### src/rtl/pipe_hazard_sched.sv
// pipe_hazard_sched
// Pipeline-register sequencing for the 5-stage MIPS core.
// Owns the MULT/DIV busy timer and generates the stall, bubble and flush enables.
// Also selects the PC source when an exception or ERET commits at MEM.
module pipe_hazard_sched #(
    parameter int MULT_CYCLES = 5,
    parameter int DIV_CYCLES  = 10,
    parameter int CNT_W       = 4
) (
    input  logic        CLK,
    input  logic        reset,
    input  logic        load_use_hz,
    input  logic        id_md_use,
    input  logic        md_start,
    input  logic        md_is_div,
    input  logic        exc_req,
    input  logic        eret_req,
    output logic        stall,
    output logic        bubble_idex,
    output logic        flush_all,
    output logic [1:0]  pc_sel,
    output logic        md_busy,
    output logic        md_done,
    output logic        md_err,
    output logic [31:0] stall_cnt
);

    typedef enum logic {
        IDLE = 1'b0,
        BUSY = 1'b1
    } state_t;

    localparam logic [CNT_W-1:0] MULT_LOAD = CNT_W'(MULT_CYCLES);
    localparam logic [CNT_W-1:0] DIV_LOAD  = CNT_W'(DIV_CYCLES);
    localparam logic [CNT_W-1:0] TIMER_ONE = CNT_W'(1);

    state_t           state_q, state_d;
    logic [CNT_W-1:0] timer_q, timer_d;
    logic             done_q, done_d;
    logic             err_q, err_d;
    logic [31:0]      cnt_q, cnt_d;

    logic             flush;
    logic             raw_stall;
    logic             stall_int;

    // Every flop resets asynchronously so a mid-operation reset kills the MULT/DIV immediately.
    always_ff @(posedge CLK or posedge reset) begin
        if (reset) begin
            state_q <= IDLE;
            timer_q <= '0;
            done_q  <= 1'b0;
            err_q   <= 1'b0;
            cnt_q   <= '0;
        end else begin
            state_q <= state_d;
            timer_q <= timer_d;
            done_q  <= done_d;
            err_q   <= err_d;
            cnt_q   <= cnt_d;
        end
    end

    // Next-state logic: start the timer from IDLE and count it down while BUSY.
    // A start that coincides with a flush belongs to a squashed instruction, so it is dropped.
    always_comb begin
        state_d = state_q;
        timer_d = timer_q;
        done_d  = 1'b0;
        err_d   = err_q;
        cnt_d   = stall_int ? cnt_q + 32'd1 : cnt_q;
        unique case (state_q)
            IDLE: begin
                if (md_start && !flush) begin
                    state_d = BUSY;
                    timer_d = md_is_div ? DIV_LOAD : MULT_LOAD;
                end
            end
            BUSY: begin
                if (md_start && !flush) begin
                    err_d = 1'b1;
                end
                if (timer_q == TIMER_ONE) begin
                    state_d = IDLE;
                    timer_d = '0;
                    done_d  = 1'b1;
                end else begin
                    timer_d = timer_q - TIMER_ONE;
                end
            end
            default: begin
                state_d = IDLE;
                timer_d = '0;
            end
        endcase
    end

    // Output logic: a flush overrides any stall and also forces the ID/EX bubble.
    always_comb begin
        flush     = exc_req | eret_req;
        raw_stall = load_use_hz | (id_md_use & ((state_q == BUSY) | md_start));
        stall_int = raw_stall & ~flush;
        if (exc_req) begin
            pc_sel = 2'b01;
        end else if (eret_req) begin
            pc_sel = 2'b10;
        end else begin
            pc_sel = 2'b00;
        end
    end

    assign stall       = stall_int;
    assign bubble_idex = stall_int | flush;
    assign flush_all   = flush;
    assign md_busy     = (state_q == BUSY);
    assign md_done     = done_q;
    assign md_err      = err_q;
    assign stall_cnt   = cnt_q;

endmodule

### config.mk
export PLATFORM = asap7
export DESIGN_NAME = pipe_hazard_sched
export DESIGN_NICKNAME = d
export VERILOG_FILES = /design/src/rtl/pipe_hazard_sched.sv
export SDC_FILE = /design/constraint.sdc
export NUM_CORES = 1
export LEC_CHECK = 0
export ABC_CLOCK_PERIOD_IN_PS = 1027
export BUFFER_PORTS_ARGS = -buffer_cell BUFx2_ASAP7_75t_R
export CORE_MARGIN = 1
export CORE_UTILIZATION = 45
export CORNER = WC
export CTS_CLUSTER_DIAMETER = 50
export DETAILED_ROUTE_END_ITERATION = 16
export PLACE_DENSITY_LB_ADDON = 0.1
export SLEW_MARGIN = 25
export SYNTH_ARGS = -nofsm -noshare
export SYNTH_HDL_FRONTEND = slang
export SYNTH_SLANG_ARGS = --single-unit
### constraint.sdc
# times in ps, capacitances in fF
create_clock -name CLK -period 1027 [get_ports CLK]
set_clock_uncertainty 5 [all_clocks]
set_input_delay 205.4 -clock CLK [delete_from_list [all_inputs] [get_ports CLK]]
set_output_delay 205.4 -clock CLK [all_outputs]
set_load 2 [all_outputs]
Word level (Yosys, flattened, before mapping) --
Index checks and enable logic that the tools add are counted.
Word-level totals: register bits after elaboration 39, input bits 8, logic and storage cells 31
Operators by class: reduce and logical (&&, ||, !) cells 3, muxes and demuxes 11, bitwise operators 8, add/subtract/negate cells 2, eq/ne operators 2
Operators by type and width (count):
- $add A32 B1 Y32 const B | 1
- $mux W4 | 3
- $pmux W4 S2 | 1
- $eq A4 B1 Y1 const B | 1
- $mux W1 | 4
- $mux W2 | 2
- $or A1 B1 Y1 | 4
- $sub A4 B1 Y4 const B | 1
- $and A1 B1 Y1 | 2
- $ne A2 B2 Y1 const B | 1
- $not A1 Y1 | 2
- $pmux W1 S2 | 1
- $reduce_and A2 Y1 | 1
- $logic_and A1 B1 Y1 | 1
- $logic_not A1 Y1 | 1

Depth between registers and ports, before layout --
Gate-level depths: netlist of the first run.
word-level depth 5, gate-level depth with buffers 7, mapped depth without buffers 5

Least setup slack after synthesis of the first run --
OpenSTA, ideal clock, no wires.
path kind input-to-output, start point in exc_req, end point out bubble_idex, stages on the path 3, arrival 317.5 ps, data required time 816.6 ps, slack 499.1 ps, cells stage by stage NOR2x1 > INVx1 > OR3x1
On the way: word-level cells in the longest chain between the ends 4
Ends and longest elaborated chain:
- start: declaration | line 16 | input logic exc_req,
- $or A1 B1 Y1 (*) | line 100 | flush = exc_req | eret_req;
- net flush_all | line 20 | output logic flush_all,
- $not A1 Y1 | line 102 | stall_int = raw_stall & ~flush;
- $and A1 B1 Y1 | line 102
- $or A1 B1 Y1 (*) | line 113 | assign bubble_idex = stall_int | flush;
- end: declaration | line 19 | output logic bubble_idex,
The timed path passes the listed nets; every way through them passes the cells marked *.

Worst setup path after layout of the first run --
start point reg state_q, in the netlist md_busy, end point out bubble_idex
On the way: word-level cells in the longest chain between the ends 5
Ends and longest elaborated chain:
- start: declaration | line 37 | state_t state_q, state_d;
- start signal: assignment | line 56 | state_q <= state_d;
- $or A1 B1 Y1 | line 101 | raw_stall = load_use_hz | (id_md_use & ((state_q == BUSY) | md_start));
- $and A1 B1 Y1 | line 101
- $or A1 B1 Y1 | line 101
- $and A1 B1 Y1 | line 102
- $or A1 B1 Y1 | line 113
Every way passes these cells.

==> results of run 1 <==
-- flip-flops by register name (all words and copies together) (netlist names) --
| signal | flops |
|---|---|
| stall_cnt | 32 |
| timer_q | 4 |
| md_busy | 1 |
| md_err | 1 |
| md_done | 1 |
-- cell type report --
type | count | share of cell area, %
repair buffers | 47 | 9.15
clock buffers | 7 | 1.99
multi-input cells | 111 | 35.1
well taps | 60 | 4.67
flip-flops and latches | 39 | 39.5
tie cells | 39 | 4.55
inverters | 42 | 5.02
-- layout by cell type, fill, tap and decap left out --
cell type,count
AO21x2,1
AO21x1,5
INVx3,1
NAND2x1,2
AND5x1,1
OR2x2,2
OR5x1,2
OR4x1,19
OR2x4,1
BUFx10,1
AO221x1,1
AND4x1,1
OR5x2,2
OR3x1,16
INVx1,40
AOI21x1,3
DFFASRHQNx1,39
XNOR2x2,21
TIEHIx1,39
INVx2,1
NOR2x1,4
XNOR2x1,11
AND3x1,2
BUFx8,1
AND2x2,4
BUFx2,52
OR4x2,4
OA21x2,5
OAI21x1,4
-- layer usage --
layer | global-route usage (%) | part of all wire, %
M6 | 0 | 0
M3 | 12.5 | 47
M7 | 0 | 0
M5 | 2.13 | 4.4
M2 | 14.1 | 39
M4 | 3.17 | 9.6
-- path summary, 6_finish.rpt --
kind / startpoint / endpoint / slack [ps] / cells past startpoint
setup / recovery: md_busy$_DFF_PP0_ / bubble_idex / 405 / 4
hold / removal: md_err$_DFFE_PP0P_ / md_err$_DFFE_PP0P_ / 76 / 1
setup reg to reg: stall_cnt[5]$_DFFE_PP0P_ / stall_cnt[25]$_DFFE_PP0P_ / 468 / 5
hold reg to reg: md_err$_DFFE_PP0P_ / md_err$_DFFE_PP0P_ / 76 / 1
max in group asynchronous: reset / stall_cnt[11]$_DFFE_PP0P_ / 802 / 2
min in group asynchronous: reset / timer_q[3]$_DFFE_PP0P_ / 150 / 2
-- critical path: cells and delay by family (launching register included) --
kind	cells	cell delay [ps]
compound gates	1	48
buf+inv	2	85
flops	1	155
simple gates	1	45
-- logic make-up after synthesis --
logic type	Yosys count	share of synthesized area [%]
AND/OR/NAND/NOR	60	19.3
flip-flops	39	48.7
buffers and inverters	49	7.83
other	1	0.144
XOR/XNOR	32	17.4
AO/OA/AOI/OAI	19	6.58
-- power by group through the flow --
stage	clock network, W	logic (W)	registers (W)
6_report	0.0000207	0.0000349	0.0000458
5_1_grt	0.0000222	0.0000369	0.0000465
4_1_cts	0.0000212	0.0000352	0.0000458
3_5_place_dp	0	0.0000352	0.0000465
3_3_place_gp	0	0.0000347	0.0000466
2_1_floorplan	0	0.0000290	0.0000441
-- through the flow --
stage	utilization [%]	power (W)
global placement	55.5	0.0000813
detailed placement	55.6	0.0000817
CTS	56.7	0.000102
global route	56.7	0.000106
floorplan	-	0.0000731
finish	56.7	0.000101
==> impl_metrics.yaml, run 1 <==
global_route:
  grt_max_degree: 40
  globalRouteTotalUtil_pct: 6.47
  first_global_vias: 1982
  first_pass_grt_wire_length_um: 861
  grt_remaining_overflow: 0
power_and_ir_drop:
  power.density_nw_per_um2: 2700
  p_sw_w: 0.0000351
  power.share.clock_pct: 20.4
  switching_share_pct: 34.7
  power_leakage_nw: 344
  power_share_of_the_combinational_group_pct: 34.4
  ir_worst_vdd_v: 0.000672
  seq_power_share_pct: 45.2
  power_report.internal_total_w: 0.0000658
sta:
  rsz0062_at_grt: "no"
  setup_viol: 0
  worst_slew_margin_rel_pct: 39.2
  setup_ws_ps: 405
  hold_ws_ps: 75.8
  finalCritPeriodShare_pct: 60.6
  pins_over_slew_limit: 0
  transition_time_of_the_tightest_slew_check_pin_ps: 195
  max_clock_freq_ghz: 1.61
  final.setup.tns_ps: 0
  endpoints_failing_hold: 0
  finalCriticalPeriod_ps: 622
final_layout:
  drive_above_1_share_pct: 33.7
  design_area_um2: 37.5
  sequential_cell_area_um2: 14.8
  multi_input_comb_area_um2: 13.2
  antenna_cells_inserted: 0
  syn2layout_area_growth_pct: 23.4
  instances_no_fill: 345
  design.final.nets: 293
  n_fill_cell: 390
detailed_routing:
  route.m3.wl_um: 243
  detail_route.wl_per_cell_um: 1.50
  sum_of_m4_wire_segment_lengths_after_detailed_routing_um: 50
  firstDrtPassIters: 3
  m2_layer_wirelength_in_the_final_routing_um: 201
  antenna_violating_nets_post_route: 0
  remaining_drc_errors: 0
  viasPerCell: 5.75
  detail_route.iter0.violations: 35
  total_routed_wirelength_um: 519
  via_count: 1983
floorplanning:
  die_y_um: 10.2
  floorplan.die_area_um2: 104
  ios: 48
  row_count: 30
  core-area_um2: 66.0
  initial_utilization_pct: 46.0
  floorplan.die.width_um: 10.2
job:
  max_cap_violations: 0
yosys:
  synth_async_sr_flop_share_pct: 100
  yosysUniqueCellTypes: 26
  synth_commonest_cells: "INVx1 (41), DFFASRHQNx1 (39), XNOR2x2 (21)"
  ys_seq_elements: 39
  syn_inst: 200
  netlist.area_leader.share_pct: 48.7
  synthesis.area_per_instance_um2: 0.152
  syn_area_um2: 30.4
  synth_seq_area_share_pct: 48.7
  synthTopCellsByArea: "DFFASRHQNx1 (49%), XNOR2x2 (11%), OR4x1 (6.4%)"
  yosys.area.top_type: "DFFASRHQNx1"
  dominantRegCellSynth: "DFFASRHQNx1"
  yosys.cell_count.top_type: "INVx1"
  yosysWarningCount: 1
cts:
  numClockSinks: 39
  clockRootBuffer: "BUFx2"
  clock_buffers_created_by_tritoncts: 5
  cts.clk_slew.worst_paths_ps: 51
  cts_htree_levels: 2
  postCtsHoldBufs: 0
  clkLatencyLatePin_ps: 79
  post_cts.resized_instances: 0
  cts.repair_timing.setup_buffer_count: 0
  cts_tree: "done"
  max-clock-path-buffers: 2
critical_path:
  critical_path.endpoint_type: "output port"
  worstSetupStartpointType: "flop"
  critical-path-slowest-cell: "DFFASRHQNx1"
  crit_path_dat_ps: 412
  criticalPathCategory: "reg -> out"
  critical_path.max_stage_delay_ps: 155
  path_cells: "INVx2 > OA21x2 > OR3x1 > BUFx2"
  cp_max_fo: 10
  cp_data_required_time_ps: 817
placement:
  post_dp_cell_area_um2: 36.7
  place.gp.congestion: 0.527
  port_buffers: 47
  place_inst: 338
  detailed_placement_hpwl_um: 380
  post-place-ws_ps: 444
hold_path:
  holdCritPathClass: "reg -> reg"
outcome:
  outcome: "finished clean"
Note: power is estimated with default switching activity, not from simulation.
==> inputs of run 2 (changes only) <==
- ABC_CLOCK_PERIOD_IN_PS: 1027 -> 630
- clock period: 1027 -> 630 ps (I/O delays scaled with it)
==> run 2 against run 1 <==
- register-to-register slack worse by 350 ps
- setup slack worse by 290 ps
- via count increased by 4.6%
- cell count grew 1.4%
- critical path type is now reg -> reg
- largest cell class unchanged
- highest routed layer unchanged
==> impl_metrics.yaml, run 2 (synthesis gave the netlist of run 1 again) <==
critical_path:
  path_cells: "OR4x1 > OR5x1 > BUFx2 > OR5x1 > XNOR2x2"
  ff2ff_path_depth: 5
  worstSetupStartpointType: "flop"
  crit_path_dat_ps: 568
  r2r_start: "stall_cnt[5]$_DFFE_PP0P_"
  critical_path.endpoint_type: "flop"
  critical_path.max_stage_delay_ps: 129
  cp_data_required_time_ps: 681
  cp_max_fo: 15
  crit_start: "stall_cnt[5]$_DFFE_PP0P_"
  critical-path-slowest-cell: "DFFASRHQNx1"
  criticalPathCategory: "reg -> reg"
  critical-path-top-cell-by-count: "OR5x1"
sta:
  pins_over_slew_limit: 0
  finalCriticalPeriod_ps: 517
  setup_viol: 0
  worst_slew_margin_rel_pct: 43.4
  final.setup.tns_ps: 0
  rsz0062_at_grt: "no"
  transition_time_of_the_tightest_slew_check_pin_ps: 181
  endpoints_failing_hold: 0
  max_clock_freq_ghz: 1.93
  finalCritPeriodShare_pct: 82.1
power_and_ir_drop:
  switching_share_pct: 37.1
  ir_worst_vdd_v: 0.000963
  power.density_nw_per_um2: 4240
  power_report.internal_total_w: 0.000100
  p_sw_w: 0.0000592
  power_share_of_the_combinational_group_pct: 37.2
  power.share.clock_pct: 17.5
  power_leakage_nw: 349
  seq_power_share_pct: 45.4
cts:
  clkLatencyLatePin_ps: 81
  postCtsHoldBufs: 0
  cts_htree_levels: 2
  numClockSinks: 39
  cts.clk_slew.worst_paths_ps: 59
  cts.repair_timing.setup_buffer_count: 0
  clock_buffers_created_by_tritoncts: 5
  clockRootBuffer: "BUFx2"
  max-clock-path-buffers: 2
  post_cts.resized_instances: 0
  cts_tree: "done"
final_layout:
  antenna_cells_inserted: 0
  layout.cells.most_common_list: "BUFx2 (55), INVx1 (40), DFFASRHQNx1 (39), TIEHIx1 (39), XNOR2x2 (21)"
  n_fill_cell: 384
  syn2layout_area_growth_pct: 24.1
  instances_no_fill: 350
  drive_above_1_share_pct: 34.5
  design.final.nets: 297
  mostFrequentLayoutCell: "BUFx2"
  largest_register_ff_count: 32
outcome:
  outcome: "finished clean"
floorplanning:
  die_y_um: 10.2
  core-area_um2: 66.0
  floorplan.die.width_um: 10.2
  initial_utilization_pct: 46.0
  floorplan.die_area_um2: 104
  row_count: 30
  ios: 48
detailed_routing:
  antenna_violating_nets_post_route: 0
  total_routed_wirelength_um: 530
  remaining_drc_errors: 0
  via_count: 2075
  viasPerCell: 5.93
  detail_route.iter0.violations: 28
  firstDrtPassIters: 2
  detail_route.wl_per_cell_um: 1.51
placement:
  port_buffers: 47
  detailed_placement_hpwl_um: 402
  place.gp.congestion: 0.526
  place_inst: 342
hold_path:
  holdCritPathClass: "in -> async"
global_route:
  first_pass_grt_wire_length_um: 867
  grt_max_degree: 40
  grt_remaining_overflow: 0
  first_global_vias: 1988
  globalRouteTotalUtil_pct: 6.60
job:
  max_cap_violations: 0
==> run 2: changes by cell type in the layout (fill, tap and decap cells not counted) <==
cell	delta
AO21x1	+1
AO21x2	-1
BUFx10	-1
BUFx2	+3
BUFx6f	+1
BUFx8	-1
INVx3	+2
INVx4	+1
==> run 2: through the flow <==
step / setup slack [ps] / util, % / cell area [um2] / hold WS [ps] / total power [W]
2_1_floorplan: 152 / - / 32.0 / 73.5 / 0.000119
3_3_place_gp: 125 / 56.1 / 37.0 / 77.1 / 0.000133
3_5_place_dp: 121 / 56.1 / 37.1 / 77.6 / 0.000134
4_1_cts: 108 / 57.0 / 37.7 / 71.8 / 0.000161
5_1_grt: 98.8 / 57.0 / 37.7 / 68.5 / 0.000166
6_report: 113 / 57.0 / 37.7 / 67.8 / 0.000160
==> run 2: per-layer routing <==
layer  routed length (um)  part of all wire [%]  GRT usage, %  vias to the layer above
M1                      -                     -             -                      776
M2                    203                    38          14.0                     1151
M3                    255                    48          12.7                      120
M4                     43                   8.1          3.04                       28
M5                     27                   5.1          2.75                        0
M6                      0                     0             0                        0
M7                      0                     0             0                        -
==> run 2: area by class of cell <==
cell class	instances	area, um2	area share, %
inverters	42	1.88	4.99
multi-input cells	111	13.2	34.9
repair buffers	51	3.79	10.1
well taps	60	1.75	4.65
tie cells	39	1.71	4.53
flip-flops and latches	39	14.8	39.3
clock inverters	3	0.233	0.619
clock buffers	5	0.365	0.968
==> run 2: worst paths after layout <==
path,endpoint,slack [ps]
setup / recovery,stall_cnt[26]$_DFFE_PP0P_,113
hold / removal,stall_cnt[1]$_DFFE_PP0P_,68
setup reg to reg,stall_cnt[26]$_DFFE_PP0P_,113
hold reg to reg,md_err$_DFFE_PP0P_,75
max in group asynchronous,stall_cnt[17]$_DFFE_PP0P_,492
min in group CLK,md_err$_DFFE_PP0P_,75
==> run 2: power by group through the flow <==
stage           logic, W  registers (W)  clock network (W)
2_1_floorplan  0.0000472      0.0000718                  0
3_3_place_gp   0.0000593      0.0000739                  0
3_5_place_dp   0.0000598      0.0000739                  0
4_1_cts        0.0000599      0.0000726          0.0000284
5_1_grt        0.0000627      0.0000737          0.0000299
6_report       0.0000594      0.0000726          0.0000279
==> run 2: critical path, delay by kind of cell, from the launching register on <==
kind / cells / cell delay (ps)
xor+xnor: 1 / 46
buf+inv: 1 / 61
flops: 1 / 129
simple gates: 3 / 251
==> inputs of run 3 (changes only) <==
- ABC_AREA: default -> 1
- ABC_CLOCK_PERIOD_IN_PS: 630 -> 515
- clock period: 630 -> 515 ps (I/O delays scaled with it)
==> run 3 against run 2 <==
- sequential cell count is the same
- clock-buffer cell count grew 2
- critical path type is now reg -> out
- die area grew 24%
- clock power grew 59%
- critical path depth shrank 1
- register-to-register slack lost 37 ps
- largest power group is now combinational logic
- first-iteration DRC count shrank 7.1%
- non-clock buffer count grew 1
- via count grew 20%
- synthesized cell count grew 49%
- setup slack lost 76 ps
==> impl_metrics.yaml, run 3 <==
outcome:
  outcome: "finished clean"
detailed_routing:
  remaining_drc_errors: 0
  route.m3.wl_um: 348
  total_routed_wirelength_um: 704
  antenna_violating_nets_post_route: 0
  firstDrtPassIters: 3
  detail_route.wl_per_cell_um: 1.53
  viasPerCell: 5.42
  sum_of_m4_wire_segment_lengths_after_detailed_routing_um: 47
  detail_route.iter0.violations: 26
  via_count: 2495
  m2_layer_wirelength_in_the_final_routing_um: 282
final_layout:
  design.final.nets: 399
  antenna_cells_inserted: 0
  largest_register_ff_count: 32
  finalCoreUtilization_pct: 55.4
  drive_above_1_share_pct: 26.8
  mostFrequentLayoutCell: "NOR2x1"
  syn2layout_area_growth_pct: 20.2
  n_fill_cell: 493
  layout.cells.most_common_list: "NOR2x1 (61), INVx1 (58), BUFx2 (54)"
yosys:
  synth_seq_area_share_pct: 37.4
  synth_async_sr_flop_share_pct: 100
  synthTopCellsByArea: "DFFASRHQNx1 (37%), NOR2x1 (13%), NAND2x1 (7.7%)"
  dominantRegCellSynth: "DFFASRHQNx1"
  synthesis.area_per_instance_um2: 0.133
  yosys.cell_count.top_type: "NOR2x1"
  syn_area_um2: 39.5
  yosysWarningCount: 1
  syn_inst: 298
  netlist.area_leader.share_pct: 37.4
  yosys.area.top_type: "DFFASRHQNx1"
  synth_commonest_cells: "NOR2x1 (61), INVx1 (59), DFFASRHQNx1 (39)"
  ys_seq_elements: 39
  yosysUniqueCellTypes: 28
cts:
  cts.clk_slew.worst_paths_ps: 58
  clockRootBuffer: "BUFx2"
  cts_htree_levels: 2
  clock_buffers_created_by_tritoncts: 5
  max-clock-path-buffers: 2
  postCtsHoldBufs: 0
  cts_tree: "done"
  numClockSinks: 39
  clkLatencyLatePin_ps: 82
floorplanning:
  ios: 48
  initial_utilization_pct: 46.1
  die_y_um: 11.4
  floorplan.die.width_um: 11.4
  row_count: 34
  floorplan.die_area_um2: 129
  core-area_um2: 85.8
global_route:
  m3_track_utilization_from_global_routing_pct: 14.6
  first_pass_grt_wire_length_um: 1140
  grt_remaining_overflow: 0
  first_global_vias: 2448
  grt.m2_usage_pct: 15.2
  busiest_layer: "M2"
  gr-usage-m4_pct: 2.71
  globalRouteTotalUtil_pct: 7.08
  grt_max_degree: 40
power_and_ir_drop:
  post_layout_total_power_w: 0.000225
  power_leakage_nw: 473
  power.density_nw_per_um2: 4730
  ir_worst_vdd_v: 0.00128
critical_path:
  crit_family: "flip-flops"
  critical_path_cell_count: 4
  path_cells: "INVx3 > OAI21x1 > AOI21x1 > BUFx2"
  ff2ff_path_depth: 7
  cp_max_fo: 7
  path_buf_inv: 2
  cp_data_required_time_ps: 407
  critical_path.max_stage_delay_ps: 124
  crit_path_dat_ps: 370
  criticalPathCategory: "reg -> out"
  critical_path.endpoint_type: "output port"
  worstSetupStartpointType: "flop"
  critical-path-slowest-cell: "DFFASRHQNx1"
hold_path:
  holdCritPathClass: "in -> async"
placement:
  detailed_placement_hpwl_um: 565
  place.gp.congestion: 0.557
  port_buffers: 47
sta:
  pins_over_slew_limit: 0
  max_clock_freq_ghz: 2.09
  finalCriticalPeriod_ps: 478
  finalCritPeriodShare_pct: 92.8
  endpoints_failing_hold: 0
  transition_time_of_the_tightest_slew_check_pin_ps: 182
  worst_slew_margin_rel_pct: 43.1
  setup_viol: 0
  rsz0062_at_grt: "no"
  final.setup.tns_ps: 0
job:
  max_cap_violations: 0
[run 3: final timing paths]
check / startpoint / endpoint / slack [ps]
setup / recovery: md_busy$_DFF_PP0_ / stall / 37
hold / removal: reset / stall_cnt[27]$_DFFE_PP0P_ / 51
setup reg to reg: md_busy$_DFF_PP0_ / stall_cnt[24]$_DFFE_PP0P_ / 76
hold reg to reg: md_err$_DFFE_PP0P_ / md_err$_DFFE_PP0P_ / 93
max in group asynchronous: reset / stall_cnt[26]$_DFFE_PP0P_ / 403
min in group CLK: md_start / md_err$_DFFE_PP0P_ / 81
[run 3: final cells by class]
cell class | count | area, um2 | share of cell area (%)
Clock buffer | 7 | 0.744 | 1.56
Timing Repair Buffer | 52 | 3.89 | 8.19
Clock inverter | 1 | 0.0729 | 0.153
Tie cell | 39 | 1.71 | 3.59
Multi-Input combinational cell | 191 | 21.5 | 45.2
Sequential cell | 39 | 14.8 | 31.1
Tap cell | 68 | 1.98 | 4.17
Inverter | 63 | 2.86 | 6.01
[run 3: timing repair]
action | CTS | global route
gates resized for setup | 0 | 0
endpoints found under the setup margin | 0 | 1
setup buffers | 0 | 1
hold endpoints to repair | 0 | 0
[run 3: report_power, final]
| group | total (W) | internal, W | switching (W) |
|---|---|---|---|
| combinational | 0.0000917 | 0.0000389 | 0.0000524 |
| sequential | 0.0000887 | 0.0000753 | 0.0000133 |
| clock | 0.0000443 | 0.0000200 | 0.0000243 |
[run 3: kinds of logic (layout without fill, tap and decap cells)]
logic type	Yosys count	after routing	share of synthesized area (%)
xor gates and xnor gates	20	20	8.19
AOI/OAI and AO/OA	24	24	6.71
DFF	39	39	37.4
other	1	39	0.111
buffers and inverters	67	123	8.19
and+or+nand+nor	147	147	39.4
[run 3: layer usage]
metal | vias up | part of all wire, %
M7 | - | 0
M6 | 0 | 0
M5 | 0 | 3.6
M4 | 24 | 6.7
M3 | 83 | 49
M2 | 1362 | 40
M1 | 1026 | -
[run 3: stage by stage]
stage | hold slack [ps] | setup slack [ps] | instances | area, um2
floorplan | 95.9 | 122 | 336 | 41.2
global placement | 94.5 | 70.2 | 451 | 46.6
detailed placement | 93.8 | 62.0 | 451 | 46.6
CTS | 53.2 | 12.1 | 459 | 47.4
global route | 54.6 | 17.5 | 460 | 47.5
finish | 51.4 | 37.0 | 460 | 47.5
